===== src/rtl/fetch_stage.sv =====
// Instruction-fetch stage with the IF/ID pipeline register for the five-stage MIPS pipeline.
// Chooses the next PC from sequential, jump, register-jump and taken-branch sources.
module fetch_stage #(
  parameter logic [31:0] RESET_PC = 32'h0000_0000
) (
  input  logic        clk,
  input  logic        reset,
  output logic [31:0] imem_addr,
  input  logic [31:0] imem_rdata,
  input  logic        stall,
  input  logic [1:0]  id_pcsrc,
  input  logic [31:0] id_jr_target,
  input  logic        ex_branch_taken,
  input  logic [31:0] ex_branch_target,
  output logic [31:0] pc,
  output logic [31:0] if_id_instr,
  output logic [31:0] if_id_pc_plus4,
  output logic        if_id_valid,
  output logic        id_ex_flush
);

  localparam logic [1:0] PCSRC_JUMP = 2'b01;
  localparam logic [1:0] PCSRC_JR   = 2'b10;

  logic [31:0] pc_reg, pc_next;
  logic [31:0] instr_reg, instr_next;
  logic [31:0] pc_plus4_reg, pc_plus4_next;
  logic        valid_reg, valid_next;

  logic [31:0] seq_pc;
  logic [31:0] jump_target;
  logic [31:0] jr_target;
  logic [31:0] branch_target;

  assign seq_pc        = pc_reg + 32'd4;
  assign jump_target   = {pc_plus4_reg[31:28], instr_reg[25:0], 2'b00};
  assign jr_target     = {id_jr_target[31:2], 2'b00};
  assign branch_target = {ex_branch_target[31:2], 2'b00};

  // A taken branch beats the stall: the stalled ID instruction is wrong-path anyway.
  always_comb begin
    pc_next       = pc_reg;
    instr_next    = instr_reg;
    pc_plus4_next = pc_plus4_reg;
    valid_next    = valid_reg;
    if (ex_branch_taken) begin
      pc_next       = branch_target;
      instr_next    = 32'h0000_0000;
      pc_plus4_next = 32'h0000_0000;
      valid_next    = 1'b0;
    end else if (!stall) begin
      if (valid_reg && id_pcsrc == PCSRC_JUMP) begin
        pc_next       = jump_target;
        instr_next    = 32'h0000_0000;
        pc_plus4_next = 32'h0000_0000;
        valid_next    = 1'b0;
      end else if (valid_reg && id_pcsrc == PCSRC_JR) begin
        pc_next       = jr_target;
        instr_next    = 32'h0000_0000;
        pc_plus4_next = 32'h0000_0000;
        valid_next    = 1'b0;
      end else begin
        pc_next       = seq_pc;
        instr_next    = imem_rdata;
        pc_plus4_next = seq_pc;
        valid_next    = 1'b1;
      end
    end
  end

  always_ff @(posedge clk) begin
    if (reset) begin
      pc_reg       <= RESET_PC;
      instr_reg    <= 32'h0000_0000;
      pc_plus4_reg <= 32'h0000_0000;
      valid_reg    <= 1'b0;
    end else begin
      pc_reg       <= pc_next;
      instr_reg    <= instr_next;
      pc_plus4_reg <= pc_plus4_next;
      valid_reg    <= valid_next;
    end
  end

  assign imem_addr      = pc_reg;
  assign pc             = pc_reg;
  assign if_id_instr    = instr_reg;
  assign if_id_pc_plus4 = pc_plus4_reg;
  assign if_id_valid    = valid_reg;
  assign id_ex_flush    = ex_branch_taken;

endmodule


===== config.mk =====
export PLATFORM = ihp-sg13g2
export DESIGN_NAME = fetch_stage
export DESIGN_NICKNAME = d
export VERILOG_FILES = /design/src/rtl/fetch_stage.sv
export SDC_FILE = /design/constraint.sdc
export NUM_CORES = 1
export LEC_CHECK = 0
export BUFFER_PORTS_ARGS = -buffer_cell sg13g2_buf_4
export CORE_MARGIN = 17
export CORE_UTILIZATION = 40
export DETAILED_ROUTE_END_ITERATION = 16
export PLACE_DENSITY = 0.7
export RECOVER_POWER = 25
export SYNTH_ARGS = -nofsm -noshare
export SYNTH_HDL_FRONTEND = slang
export SYNTH_SLANG_ARGS = --single-unit

===== constraint.sdc =====
create_clock -name clk -period 1.6 [get_ports clk]
set_input_delay 0.32 -clock clk [delete_from_list [all_inputs] [get_ports clk]]
set_output_delay 0.32 -clock clk [all_outputs]
set_load 0.02 [all_outputs]

==> results of run 1 <==
[sequential cells by signal, indices dropped and copies added (netlist names)]
register        count
if_id_instr        32
if_id_pc_plus4     31
if_id_valid         1
imem_addr          31
[worst paths after layout]
check                                   startpoint                  to  slack [ns]  cells past startpoint
worst min-delay path                         reset       imem_addr[22]        0.19                      2
worst max register to register       imem_addr[17]       imem_addr[23]        0.15                      6
worst max-delay path                 imem_addr[17]       imem_addr[23]        0.15                      6
worst min register to register  if_id_pc_plus4[23]  if_id_pc_plus4[23]        0.28                      2
[cells in the mapped netlist (all sizes together), types with 12 or more instances]
| cell type | number |
|---|---|
| dfrbpq | 95 |
| buf | 94 |
| nor2 | 61 |
| nand2 | 52 |
| a22oi | 49 |
| o21ai | 44 |
| a21oi | 38 |
| a221oi | 31 |
| a21o | 26 |
| nor3 | 25 |
| inv | 21 |
| nand3 | 16 |
| xnor2 | 15 |
| nand4 | 14 |
| and2 | 12 |
[logic make-up (layout without fill, tap and decap cells)]
| logic type | Yosys count | in the layout |
|---|---|---|
| buffers and inverters | 116 | 368 |
| other | 1 | 95 |
| multiplexers | 6 | 6 |
| AND/OR/NAND/NOR | 227 | 227 |
| XOR/XNOR | 22 | 22 |
| flip-flops | 95 | 95 |
| AO/OA/AOI/OAI | 188 | 188 |
[area by class of cell]
type | count | area (um^2)
tie | 95 | 689
fill | 1396 | 10300
clock buffer | 17 | 749
clock inverter | 1 | 5.44
multi-input combinational | 443 | 4530
timing repair buffer | 329 | 3730
inverter | 21 | 114
sequential | 95 | 4650
[routing by layer]
metal   part of all wire (%)  wire length (um)  vias to the layer above  GRT usage, %
Metal1                     -                 -                     2988             -
Metal2                    47             13800                     2615          24.0
Metal3                    50             14800                      146          18.6
Metal4                   3.7              1100                        0         0.130
Metal5                     0                 0                        -             0
[power groups by stage]
stage          clock network, mW  logic [mW]  registers [mW]
2_1_floorplan                  0       0.373            3.46
3_3_place_gp                   0       0.804            3.42
3_5_place_dp                   0       0.812            3.42
4_1_cts                     2.26       0.816            3.39
5_1_grt                     2.34       0.866            3.40
6_report                    2.22       0.797            3.39
[placed cells by master (no fill, tap or decap), types with 31 or more instances in the layout]
| cell | count |
|---|---|
| tiehi | 95 |
| buf_4 | 177 |
| buf_1 | 143 |
| a22oi_1 | 49 |
| a221oi_1 | 31 |
| dfrbpq_1 | 95 |
| o21ai_1 | 44 |
| nor2_1 | 59 |
| a21oi_1 | 38 |
| nand2_1 | 52 |
==> flow_summary.json, run 1 <==
{
  "hold_slack_ns": 0.194,
  "synth_comb_area_leader": "compound AO/OA/AOI/OAI gates",
  "crit_chain": "nand4_1, buf_1, nor3_2, nand4_1, mux2_1, a21o_1",
  "fin_setup_tns_ns": 0,
  "period_share_pct": 90.8,
  "synth_compound_area_share_pct": 20.0,
  "synth_area_leaders": "dfrbpq_1 45%, a22oi_1 5.2%, a221oi_1 4.4%",
  "port_buffers": 227,
  "grtUsageTotal_pct": 10.6,
  "wirelength_um": 29700,
  "post-place-ws_ns": 0.179,
  "synth_cells": 655,
  "cts_root_buffer": "buf_8",
  "tap_cells": 0,
  "core-area_um2": 24800,
  "crit_family": "simple AND/OR/NAND/NOR gates",
  "vias": 5749,
  "placed_cell_area_um2": 14100,
  "die_h_um": 194,
  "cts_buffers": 17,
  "crit_buf_inv": 1,
  "drv_fanout": 1,
  "cts_resized": 0,
  "syn_avg_cell_area_um2": 15.7,
  "synthMuxAreaShare_pct": 1.06,
  "drtIter0Drc": 391,
  "pin_count": 232,
  "clk_latency_ns": 0.30,
  "maxSlewViolCount": 0,
  "period_needed_ns": 1.45,
  "synth_xor_area_share_pct": 3.11,
  "wl_per_cell_um": 29.7,
  "p_clk_share_pct": 34.6,
  "dpl.cell_count": 983,
  "maxCapViolCount": 0,
  "fp.dieW_um": 194,
  "place_congestion": 0.593,
  "grt_max_degree": 17,
  "intPower_mw": 5.20,
  "route.detailed.drc": 0,
  "syn_to_final_growth_pct": 40.9,
  "clockBufferDepth": 2,
  "htreeDepth": 4,
  "yosysSeqAreaShare_pct": 45.3,
  "avgViaCountPerCell": 5.74,
  "final_nets": 1104,
  "stdcell_count": 1001,
  "diodes": 0,
  "setup.worst_path.start_class": "flop",
  "fmax_ghz": 0.688,
  "cp_max_fo": 6,
  "layout-drive-gt1-share_pct": 21.0,
  "firstDrtPassIters": 4,
  "final_util_pct": 58.4,
  "combPwrFrac_pct": 12.4,
  "die-area_um2": 37700,
  "power.density_nw_per_um2": 442,
  "p_total_mw": 6.41,
  "clkTransAtPathRegs_ns": 0.03,
  "worst_slack_ns": 0.147,
  "seqPwrFrac_pct": 52.9,
  "peakVddDrop_uv": 10500,
  "grt_pass1_vias": 5971,
  "violations": "max-fanout violations",
  "dpl.hpwl_um": 24800,
  "yosysUniqueCellTypes": 34,
  "cpMostUsedCell": "nand4_1",
  "max_stage_delay_ns": 0.26,
  "cp.required_ns": 1.78,
  "std_cell_rows": 41,
  "grt-ovfl-total": 0,
  "antenna_found_initial": 0,
  "initial_core_util_pct": 41.5,
  "synth_flop_cell": "dfrbpq_1",
  "synth.top_cell.area_share_pct": 45.3,
  "status": "finished with violations",
  "p_sw_mw": 1.20,
  "ant_nets": 0,
  "clock_sinks": 95,
  "leakagePower_nw": 733,
  "hold_path.class": "in -> reg",
  "synth_area_leader_cell": "dfrbpq_1",
  "yosys.area_share.simple_pct": 19.9,
  "timing_worst_setup_path_type": "reg -> reg",
  "synth_area_um2": 10300,
  "end_kind": "flop",
  "cp_data_arrival_time_ns": 1.64,
  "stdcell_area_um2": 14500,
  "ys_seq_elements": 95,
  "fin_worst_skew_ns": 0.00513,
  "p_sw_share_pct": 18.8,
  "setup_viol": 0,
  "synth_warnings": 1,
  "cts_setup_buffers": 0,
  "critPathSlowestCell": "dfrbpq_1",
  "tightest_slew_ns": 0.329,
  "timing.slew.headroom_pct": 86.9,
  "cts_tree": "built",
  "grt_setup_unrepaired": "false",
  "grt_pass1_wl_um": 43700,
  "holdBufCountCts": 0,
  "hold_viol": 0
}
(Power assumes the default switching activity.)
==> inputs of run 2 (changes only) <==
Settings changed: CORE_UTILIZATION 40 to 31, PLACE_DENSITY 0.7 to 0.58.
==> flow_summary.json, run 2 (synthesis results as in run 1) <==
{
  "status": "finished with violations",
  "violations": "max-fanout violations",
  "wl_metal2_um": 15200,
  "clockBufferDepth": 2,
  "min_from": "ex_branch_target[10]",
  "timing_worst_setup_path_type": "reg -> reg",
  "intPower_mw": 5.20,
  "end_kind": "flop",
  "largest_reg_flops": 32,
  "pin_count": 232,
  "p_sw_share_pct": 19.1,
  "cts_resized": 0,
  "cp.required_ns": 1.79,
  "drv_fanout": 1,
  "wl_per_cell_um": 31.4,
  "reg2regPathDepth": 6,
  "antenna_found_initial": 0,
  "cp_data_arrival_time_ns": 1.66,
  "fmax_ghz": 0.679,
  "route.detailed.drc": 0,
  "vias": 5781,
  "n_fill_cell": 1998,
  "grt_setup_unrepaired": "false",
  "diodes": 0,
  "maxCapViolCount": 0,
  "combPwrFrac_pct": 12.6,
  "fin_worst_skew_ns": 0.00466,
  "firstDrtPassIters": 5,
  "setup_viol": 0,
  "std_cell_rows": 47,
  "drtIter0Drc": 392,
  "grt_pass1_wl_um": 46000,
  "worstHoldEndpoint": "imem_addr[10]",
  "period_needed_ns": 1.47,
  "p_sw_mw": 1.23,
  "ff2ff_setup_slack_ns": 0.13,
  "power.density_nw_per_um2": 443,
  "layout_commonest_cell": "buf_4",
  "leakagePower_nw": 1190,
  "die-area_um2": 46700,
  "dpl.hpwl_um": 26800,
  "cts_setup_buffers": 0,
  "grt_pass1_vias": 5948,
  "setup.worst_path.start_class": "flop",
  "layout-drive-gt1-share_pct": 21.1,
  "wirelength_um": 31600,
  "layout_common_cells": "176 x buf_4, 147 x buf_1, 95 x dfrbpq_1, 95 x tiehi, 59 x nor2_1",
  "hold_path.class": "in -> reg",
  "dr_wl_metal4_um": 793,
  "die_h_um": 216,
  "clkTransAtPathRegs_ns": 0.03,
  "fp.dieW_um": 216,
  "p_clk_share_pct": 34.8,
  "htreeDepth": 4,
  "period_share_pct": 92.1,
  "p_total_mw": 6.43,
  "place_congestion": 0.601,
  "tightest_slew_ns": 0.359,
  "timing.slew.headroom_pct": 85.7,
  "peakVddDrop_uv": 6010,
  "grtUsageTotal_pct": 8.93,
  "hold_viol": 0,
  "cts_root_buffer": "buf_8",
  "cts_tree": "built",
  "hold_depth": 3,
  "clock_sinks": 95,
  "wl_metal3_um": 15600,
  "cp_max_fo": 7,
  "syn_to_final_growth_pct": 41.3,
  "hold_slack_ns": 0.175,
  "clk_latency_ns": 0.30,
  "post-place-ws_ns": 0.166,
  "ant_nets": 0,
  "seqPwrFrac_pct": 52.6,
  "final_nets": 1111,
  "tap_cells": 0,
  "cts_buffers": 17,
  "port_buffers": 227,
  "worst_slack_ns": 0.127,
  "final_util_pct": 45.0,
  "fin_setup_tns_ns": 0,
  "grt_max_degree": 17,
  "core-area_um2": 32200,
  "initial_core_util_pct": 31.9,
  "r2r_start": "imem_addr[13]",
  "reg2reg_to": "imem_addr[17]",
  "grt-ovfl-total": 0,
  "maxSlewViolCount": 0,
  "holdBufCountCts": 0,
  "avgViaCountPerCell": 5.74
}
[run 2: how the worst max path moves through the flow]
stage               cells after the start       startpoint  slack (ns)                 end
floorplan                               7     imem_addr[8]        0.27       imem_addr[29]
global placement                        7  ex_branch_taken        0.17  if_id_pc_plus4[27]
detailed placement                      6    imem_addr[13]        0.17       imem_addr[27]
CTS                                     6    imem_addr[13]        0.17       imem_addr[29]
global route                            6    imem_addr[13]        0.02       imem_addr[17]
finish                                  6    imem_addr[13]        0.13       imem_addr[17]
[run 2: cell type report]
class	count	area, um^2	area share, %
tie cells	95	689	4.75
flip-flops and latches	95	4650	32.1
inverters	21	114	0.788
clock inverters	1	5.44	0.0375
multi-input cells	443	4530	31.2
repair buffers	336	3770	26.0
clock buffers	17	749	5.16
[run 2: layer usage]
metal	vias to the layer above	global-route usage [%]	share of wire, %
Metal5	-	0	0.032
Metal3	121	15.8	49
Metal1	3004	-	-
Metal4	4	0	2.5
Metal2	2652	20.4	48
[run 2: metrics by stage]
step | cells | area (um^2)
global route | 1008 | 14500
finish | 1008 | 14500
CTS | 1008 | 14900
floorplan | 749 | 11000
detailed placement | 990 | 14100
global placement | 990 | 14100
[run 2: power groups by stage]
stage / clock [mW] / combinational (mW) / sequential [mW]
after floorplan: 0 / 0.373 / 3.46
after global placement: 0 / 0.824 / 3.41
after detailed placement: 0 / 0.828 / 3.41
after CTS: 2.28 / 0.832 / 3.39
after global routing: 2.36 / 0.879 / 3.39
final: 2.24 / 0.807 / 3.38
[run 2: critical path: stages (launching register included)]
cell	delay, ns
dfrbpq_1	0.23
nand4_1	0.14
buf_1	0.19
nor4_1	0.31
xnor2_1	0.28
o21ai_1	0.10
a21o_1	0.12
==> inputs of run 3 (changes only) <==
Settings changed: CORE_ASPECT_RATIO set to 1.5, CORE_UTILIZATION 31 to 40, PLACE_DENSITY 0.58 to 0.7.
==> flow_summary.json, run 3 (synthesis results as in run 1) <==
{
  "vias": 5811,
  "grt-ovfl-total": 0,
  "max_stage_delay_ns": 0.27,
  "firstDrtPassIters": 4,
  "layout-drive-gt1-share_pct": 21.7,
  "cpMostUsedCell": "nand4_1",
  "grt_setup_unrepaired": "false",
  "grtUsageTotal_pct": 10.4,
  "std_cell_rows": 51,
  "antenna_found_initial": 0,
  "cp_max_fo": 7,
  "clkTransAtPathRegs_ns": 0.03,
  "fmax_ghz": 0.691,
  "leakagePower_nw": 752,
  "syn_to_final_growth_pct": 41.6,
  "die-area_um2": 38000,
  "cp_data_arrival_time_ns": 1.63,
  "setup.worst_path.start_class": "flop",
  "htreeDepth": 4,
  "clockBufferDepth": 2,
  "timing_worst_setup_path_type": "reg -> reg",
  "cts_root_buffer": "buf_8",
  "layout_commonest_cell": "buf_4",
  "crit_chain": "nand4_1, buf_1, nor3_2, nand4_1, mux2_1, a21o_1",
  "crit_buf_inv": 1,
  "fp.dieW_um": 165,
  "violations": "max-fanout violations",
  "crit_family": "simple AND/OR/NAND/NOR gates",
  "cts_tree": "built",
  "diodes": 0,
  "setup_viol": 0,
  "fin_setup_tns_ns": 0,
  "maxCapViolCount": 0,
  "maxSlewViolCount": 0,
  "port_buffers": 227,
  "grt_pass1_wl_um": 43200,
  "avgViaCountPerCell": 5.78,
  "placed_cell_area_um2": 14100,
  "final_nets": 1108,
  "largest_reg_flops": 32,
  "ant_nets": 0,
  "status": "finished with violations",
  "grt_pass1_vias": 5890,
  "end_kind": "flop",
  "peakVddDrop_uv": 9390,
  "core-area_um2": 25200,
  "holdBufCountCts": 0,
  "wirelength_um": 29300,
  "place_congestion": 0.575,
  "fin_worst_skew_ns": 0.00568,
  "tap_cells": 0,
  "timing.slew.headroom_pct": 86.5,
  "tightest_slew_ns": 0.340,
  "period_needed_ns": 1.45,
  "period_share_pct": 90.4,
  "hold_path.class": "in -> reg",
  "hold_viol": 0,
  "cp.required_ns": 1.79,
  "clk_latency_ns": 0.30,
  "grt_max_degree": 17,
  "drv_fanout": 1,
  "critPathSlowestCell": "dfrbpq_1",
  "power.density_nw_per_um2": 440,
  "clock_sinks": 95,
  "route.detailed.drc": 0,
  "cts_buffers": 17,
  "drtIter0Drc": 344,
  "wl_per_cell_um": 29.2,
  "initial_core_util_pct": 40.8,
  "dpl.hpwl_um": 24600,
  "die_h_um": 230,
  "stdcell_area_um2": 14600,
  "pin_count": 232,
  "layout_common_cells": "181 x buf_4, 140 x buf_1, 95 x dfrbpq_1, 95 x tiehi, 59 x nor2_1"
}
[run 3: repair_timing]
action / in CTS / in global routing
setup buffers: 0 / 3
resized for setup: 0 / 1
setup endpoints to repair: 0 / 2
[run 3: path summary, 6_finish.rpt]
path / from / end / slack [ns] / cells after the start
worst min register to register: if_id_pc_plus4[11] / if_id_pc_plus4[11] / 0.28 / 2
worst max-delay path: imem_addr[11] / imem_addr[27] / 0.15 / 6
worst min-delay path: reset / imem_addr[28] / 0.19 / 2
worst max register to register: imem_addr[11] / imem_addr[27] / 0.15 / 6
[run 3: power by group]
group	internal [mW]	switching [mW]
clock	1.50	0.724
sequential	3.33	0.0582
combinational	0.374	0.421
[run 3: cell type report]
cell class	instances	area, um^2
timing repair buffer	333	3800
sequential	95	4650
tie	95	689
clock inverter	1	5.44
inverter	21	114
clock buffer	17	749
multi-input combinational	443	4540
fill	1426	10600
[run 3: metrics by stage]
stage	hold WS (ns)	utilization [%]	power [mW]	setup slack (ns)	instances
final	0.190	57.8	6.41	0.153	1005
after global routing	0.167	57.8	6.61	0.0321	1005
after CTS	0.163	59.0	6.46	0.0883	1002
after detailed placement	0.279	56.0	4.23	0.118	984
after global placement	0.274	56.0	4.22	0.123	984
after floorplan	0.322	-	3.84	0.271	749
[run 3: layer usage]
| layer | track usage [%] | share of wire, % | wire length, um |
|---|---|---|---|
| Metal3 | 16.9 | 47 | 13600 |
| Metal5 | 0 | 0.044 | 13 |
| Metal2 | 25.5 | 49 | 14500 |
| Metal4 | 0.0952 | 4.0 | 1170 |
